**src/rtl/approx_add_arbiter_pkg.sv**
```systemverilog
// Shared definitions for the approximate-adder arbiter: default geometry and FSM state encoding.
package approx_add_arbiter_pkg;

    localparam int DEF_DW      = 20;
    localparam int DEF_PORTION = 4;
    localparam int DEF_NREQ    = 4;

    typedef enum logic {
        ST_EMPTY = 1'b0,
        ST_FULL  = 1'b1
    } state_e;

endpackage

```
**src/rtl/approx_add_arbiter_adder.sv**
```systemverilog
// Approximate adder: OR-combined low field, exact upper add seeded by the top bit pair of the low field.
module approx_adder_4th
    import approx_add_arbiter_pkg::*;
#(
    parameter int DW      = DEF_DW,
    parameter int PORTION = DEF_PORTION
) (
    input  logic [DW-1:0] a,
    input  logic [DW-1:0] b,
    output logic [DW-1:0] sum
);

    localparam int L = DW / PORTION;

    logic            carry_in_s;
    logic [DW-L-1:0] hi_sum_s;
    logic [L-1:0]    lo_sum_s;

    // Upper field wraps naturally at its own width, which drops the carry-out.
    always_comb begin
        carry_in_s = a[L-1] & b[L-1];
        lo_sum_s   = a[L-1:0] | b[L-1:0];
        hi_sum_s   = a[DW-1:L] + b[DW-1:L] + {{(DW-L-1){1'b0}}, carry_in_s};
    end

    assign sum = {hi_sum_s, lo_sum_s};

endmodule

```
**src/rtl/approx_add_arbiter.sv**
```systemverilog
// Round-robin arbiter time-sharing one approximate adder; a single result slot with full throughput.
module approx_add_arbiter
    import approx_add_arbiter_pkg::*;
#(
    parameter  int DW      = DEF_DW,
    parameter  int PORTION = DEF_PORTION,
    parameter  int NREQ    = DEF_NREQ,
    localparam int IDW     = $clog2(NREQ)
) (
    input  logic               clk,
    input  logic               rst_n,
    input  logic [NREQ-1:0]    req_valid,
    output logic [NREQ-1:0]    req_ready,
    input  logic [NREQ*DW-1:0] req_a,
    input  logic [NREQ*DW-1:0] req_b,
    output logic               rsp_valid,
    input  logic               rsp_ready,
    output logic [IDW-1:0]     rsp_id,
    output logic [DW-1:0]      rsp_sum,
    output logic [15:0]        op_cnt
);

    state_e          state_r;
    logic            rsp_valid_r;
    logic [DW-1:0]   rsp_sum_r;
    logic [IDW-1:0]  rsp_id_r;
    logic [IDW-1:0]  rr_ptr_r;
    logic [15:0]     op_cnt_r;

    logic            hi_found_s;
    logic            lo_found_s;
    logic [IDW-1:0]  hi_idx_s;
    logic [IDW-1:0]  lo_idx_s;
    logic            found_s;
    logic [IDW-1:0]  grant_s;
    logic [IDW-1:0]  next_ptr_s;
    logic            slot_free_s;
    logic            take_s;
    logic [DW-1:0]   op_a_s;
    logic [DW-1:0]   op_b_s;
    logic [DW-1:0]   sum_s;

    // Round-robin pick: lowest valid index at/after rr_ptr, else lowest valid index overall (wrap).
    always_comb begin
        hi_found_s = 1'b0;
        lo_found_s = 1'b0;
        hi_idx_s   = '0;
        lo_idx_s   = '0;
        for (int i = NREQ - 1; i >= 0; i--) begin
            if (req_valid[i]) begin
                lo_found_s = 1'b1;
                lo_idx_s   = IDW'(i);
                if (IDW'(i) >= rr_ptr_r) begin
                    hi_found_s = 1'b1;
                    hi_idx_s   = IDW'(i);
                end else begin
                    hi_found_s = hi_found_s;
                end
            end else begin
                lo_found_s = lo_found_s;
            end
        end
        found_s = lo_found_s;
        grant_s = hi_found_s ? hi_idx_s : lo_idx_s;
    end

    // The slot can accept when empty or when its current result leaves this cycle; never during reset.
    always_comb begin
        slot_free_s = rst_n & ((state_r == ST_EMPTY) | ((state_r == ST_FULL) & rsp_ready));
        take_s      = slot_free_s & found_s;
        next_ptr_s  = (grant_s == IDW'(NREQ - 1)) ? '0 : grant_s + IDW'(1);
    end

    // One-hot accept for the granted requester.
    always_comb begin
        req_ready = '0;
        if (take_s) begin
            req_ready[grant_s] = 1'b1;
        end else begin
            req_ready = '0;
        end
    end

    // Grant-indexed operand mux feeding the shared adder.
    always_comb begin
        op_a_s = '0;
        op_b_s = '0;
        for (int i = 0; i < NREQ; i++) begin
            if (grant_s == IDW'(i)) begin
                op_a_s = req_a[i*DW +: DW];
                op_b_s = req_b[i*DW +: DW];
            end else begin
                op_a_s = op_a_s;
                op_b_s = op_b_s;
            end
        end
    end

    approx_adder_4th #(
        .DW      (DW),
        .PORTION (PORTION)
    ) u_adder (
        .a   (op_a_s),
        .b   (op_b_s),
        .sum (sum_s)
    );

    // Result-slot FSM; a new grant while FULL overwrites the departing result in place.
    always_ff @(posedge clk or negedge rst_n) begin
        if (!rst_n) begin
            state_r     <= ST_EMPTY;
            rsp_valid_r <= 1'b0;
            rsp_sum_r   <= '0;
            rsp_id_r    <= '0;
            rr_ptr_r    <= '0;
        end else begin
            case (state_r)
                ST_EMPTY: begin
                    if (take_s) begin
                        state_r     <= ST_FULL;
                        rsp_valid_r <= 1'b1;
                        rsp_sum_r   <= sum_s;
                        rsp_id_r    <= grant_s;
                        rr_ptr_r    <= next_ptr_s;
                    end else begin
                        state_r     <= ST_EMPTY;
                        rsp_valid_r <= 1'b0;
                    end
                end
                ST_FULL: begin
                    if (take_s) begin
                        state_r     <= ST_FULL;
                        rsp_valid_r <= 1'b1;
                        rsp_sum_r   <= sum_s;
                        rsp_id_r    <= grant_s;
                        rr_ptr_r    <= next_ptr_s;
                    end else if (rsp_ready) begin
                        state_r     <= ST_EMPTY;
                        rsp_valid_r <= 1'b0;
                    end else begin
                        state_r     <= ST_FULL;
                        rsp_valid_r <= 1'b1;
                    end
                end
                default: begin
                    state_r     <= ST_EMPTY;
                    rsp_valid_r <= 1'b0;
                end
            endcase
        end
    end

    // Completed-transfer counter, wrapping at 16 bits.
    always_ff @(posedge clk or negedge rst_n) begin
        if (!rst_n) begin
            op_cnt_r <= 16'd0;
        end else if (rsp_valid_r & rsp_ready) begin
            op_cnt_r <= op_cnt_r + 16'd1;
        end else begin
            op_cnt_r <= op_cnt_r;
        end
    end

    assign rsp_valid = rsp_valid_r;
    assign rsp_sum   = rsp_sum_r;
    assign rsp_id    = rsp_id_r;
    assign op_cnt    = op_cnt_r;

endmodule
```
**config.mk**
```make
export PLATFORM = asap7
export DESIGN_NAME = approx_add_arbiter
export DESIGN_NICKNAME = d
export VERILOG_FILES = /design/src/rtl/approx_add_arbiter_pkg.sv /design/src/rtl/approx_add_arbiter_adder.sv /design/src/rtl/approx_add_arbiter.sv
export SDC_FILE = /design/constraint.sdc
export NUM_CORES = 1
export LEC_CHECK = 0
export BUFFER_PORTS_ARGS = -buffer_cell BUFx4_ASAP7_75t_R
export CAP_MARGIN = 20
export CELL_PAD_IN_SITES_DETAIL_PLACEMENT = 0
export CELL_PAD_IN_SITES_GLOBAL_PLACEMENT = 2
export CORE_MARGIN = 1.5
export CORE_UTILIZATION = 27
export CORNER = BC
export CTS_CLUSTER_DIAMETER = 8
export DETAILED_ROUTE_END_ITERATION = 7
export PLACE_DENSITY_LB_ADDON = 0.1
export SLEW_MARGIN = 20
export SYNTH_ARGS = -nofsm -noshare
export SYNTH_HDL_FRONTEND = slang
export SYNTH_SLANG_ARGS = --single-unit
```
**constraint.sdc**
```tcl
# times in ps, capacitances in fF
create_clock -name clk -period 470 [get_ports clk]
set_input_delay 47 -clock clk [delete_from_list [all_inputs] [get_ports clk]]
set_output_delay 47 -clock clk [all_outputs]
set_load 2 [all_outputs]
```
==> reports/results.ini <==
[layout]
final_cell_mix = 214 x BUFx4, 79 x AND2x2, 49 x INVx1, 44 x OA211x2
fin_util_pct = 38.4
multi_input_area_um2 = 43.8
drive_above_1_share_pct = 63.2
syn_to_final_growth_pct = 39.1
num-fill-cells = 1208
diodes = 0
nets = 907
final-seq-area_um2 = 15.5
fin_cells = 851
mostFrequentLayoutCell = BUFx4

[placed_design]
port_buffers = 209
dp_hpwl_mm = 1.62
dp_cells = 843
routabilityCongestion = 0.549

[sta]
finalCriticalPeriod_ps = 432
rsz0062_at_grt = false
setup_tns_ps = 0
finalHoldViolations = 0
period_share_pct = 91.9
skew_ps = 3.49
tightest_slew_ps = 179
max_freq_mhz = 2320
final-setup-viol-count = 0
relSlewSlack_pct = 44.2
maxSlewViolCount = 0

[floorplanning]
initial_core_util_pct = 27.6
die_x_um = 18.5
ioPinCount = 210
dieArea_um2 = 341
rows = 56
core_area_um2 = 234
dieHeight_um = 18.5

[cts]
cts_resized = 0
cts_buffer_depth = 2
cts-htree-levels = 2
clkSinkCount = 41
tritoncts = built
numCtsBuffers = 5
clk_latency_ps = 43
cts_setup_buffers = 0
ctsHoldBuffers = 0
root_buffer = BUFx4
clk_pin_slew_ps = 21

[routing]
vias = 5637
via_per_inst = 6.62
wl_per_cell_um = 2.30
ant_nets = 0
drt-initial-drc-count = 99
drc_errors = 0
wl_mm = 1.96
first_pass_iters = 4

[power_and_ir_drop]
power_density_mw_per_mm2 = 14300
ir_drop_mv = 2.97
p_leak_nw = 54.6

[yosys]
synth_flop_cell = DFFASRHQNx1
synth.largest_area_cell = DFFASRHQNx1
ys_async_sr_fraction_pct = 100
synth_cell_types = 38
synthCells = 506
ys.warnings.count = 1
synthesis.area_um2 = 64.5
ys_seq_elements = 41
yosysSeqAreaShare_pct = 24.1
synth_area_per_cell_um2 = 0.127
netlist.area_leader.share_pct = 24.1
synthTopCellsByArea = DFFASRHQNx1 24%, AND2x2 11%, OA211x2 8.0%, OA21x2 6.3%, AO211x2 5.8%

[grt]
overflow = 0
grt_pass1_vias = 5283
grt_max_degree = 50
use_m4_pct = 3.98
grt_use_m2_pct = 15.7
busiest_layer = M2
use_m3_pct = 11.3
grt_pass1_wl_mm = 2.94
track_usage_pct = 6.69

[worst_hold_path]
timing.hold.worst.class = in -> async

[setup_path]
crit_start = rr_ptr_r[0]
crit_chain = AO21x1 > NAND2x1 > OA21x2 > AND2x2 > OR3x1 > OA21x2 > AND2x2 > FAx1 > INVx1 > FAx1 > MAJx2 > AOI221x1 > OA21x2 > OA31x2 > AO21x1 > XNOR2x1 > OA21x2
cp.depth = 17
slowest_delay_ps = 57
path_max_fanout = 27
worstSetupPathType = reg -> reg
cp.arrival_ps = 461
cp_slowest_cell = DFFASRHQNx1
cp.required_ps = 499
r2r-start = rr_ptr_r[0]
cp_common_cell = OA21x2
critPathCapture = rsp_sum[19]
cp-start-kind = flip-flop
r2r_setup_slack_ps = 38
path_buf_inv = 1
rr_endpoint = rsp_sum[19]
reg2reg_depth = 17
worst_setup_path_end_kind = flip-flop
crit_family = compound AO/OA/AOI/OAI gates

[status]
status = finished, final reports clean

[run]
maxCapViolCount = 0

==> cells in the mapped netlist (2+ instances only) <==
master,n
BUFx6f,4
AOI211x1,8
AO22x1,3
NOR2x1,7
XOR2x2,12
MAJx2,13
OA31x2,6
AOI21x1,15
XNOR2x2,21
AO221x1,2
INVx1,49
OR4x1,5
AND3x1,9
OA211x2,44
AND4x1,3
OR2x2,4
AOI221x1,2
FAx1,2
AO211x2,16
OAI21x1,9
NAND2x1,14
BUFx2,25
AO21x1,32
OR5x1,2
DFFASRHQNx1,41
OA21x2,40
OR3x1,26
AND2x2,79
BUFx3,4
==> worst register-to-register path: stages (launching register included) <==
cell	delay, ps
DFFASRHQNx1	57
AO21x1	24
NAND2x1	14
OA21x2	39
AND2x2	40
OR3x1	12
OA21x2	17
AND2x2	17
FAx1	15
INVx1	15
FAx1	21
MAJx2	28
AOI221x1	20
OA21x2	24
OA31x2	22
AO21x1	18
XNOR2x1	17
OA21x2	16
==> cells by family after synthesis <==
kind of cell	count (synthesis)	synth area share, %
adder cells (fa/ha/maj)	15	3.28
buffers and inverters	84	7.87
other	1	0.0678
AND/OR/NAND/NOR	150	20.6
AO/OA/AOI/OAI	181	35.6
flip-flops	41	24.1
XOR/XNOR	34	8.48
==> per-layer routing <==
metal / wire length [um] / part of all wire, % / vias up
M1: - / - / 2193
M6: 0 / 0 / 0
M7: 0 / 0 / -
M3: 790 / 40 / 363
M4: 269 / 14 / 78
M5: 89 / 4.6 / 0
M2: 806 / 41 / 3003
==> power breakdown <==
part	switching [mW]	internal, mW
Sequential	0.0323	0.201
Combinational	0.410	0.565
Clock	0.0472	0.0312
==> stage by stage <==
| stage | hold WS [ps] | power (mW) | setup WS, ps | cell area [um^2] |
|---|---|---|---|---|
| 3_5_place_dp | 48.0 | 1.22 | 29.5 | 89.0 |
| 2_1_floorplan | 30.1 | 1.02 | 19.1 | 66.3 |
| 3_3_place_gp | 47.7 | 1.22 | 38.6 | 89.0 |
| 4_1_cts | 15.6 | 1.30 | 35.8 | 89.7 |
| 5_1_grt | 9.76 | 1.34 | 24.4 | 89.7 |
| 6_report | 10.4 | 1.29 | 38.1 | 89.7 |
==> registers in the layout, summed over array words and instances, names as in the netlist <==
signal and count:
op_cnt 16, rsp_id 2, rsp_sum 20, rsp_valid 1
rr_ptr_r 2
==> how the worst min path moves through the flow <==
stage	start	endpoint	slack, ps	cells past startpoint
3_3_place_gp	rsp_id[1]	rsp_id[1]	48	2
4_1_cts	rst_n	op_cnt[11]	16	1
2_1_floorplan	rst_n	op_cnt[0]	30	0
5_1_grt	rst_n	op_cnt[10]	10	1
6_report	rst_n	op_cnt[10]	10	1
3_5_place_dp	rsp_sum[16]	rsp_sum[16]	48	2
==> cell type report <==
class / instances / area share (%)
clock inverter: 2 / 0.195
clock buffer: 6 / 0.650
timing repair buffer: 219 / 24.9
inverter: 50 / 2.45
sequential: 41 / 17.3
multi-input combinational: 380 / 48.9
tie: 41 / 2.00
tap: 112 / 3.64
(Power assumes the default switching activity.)
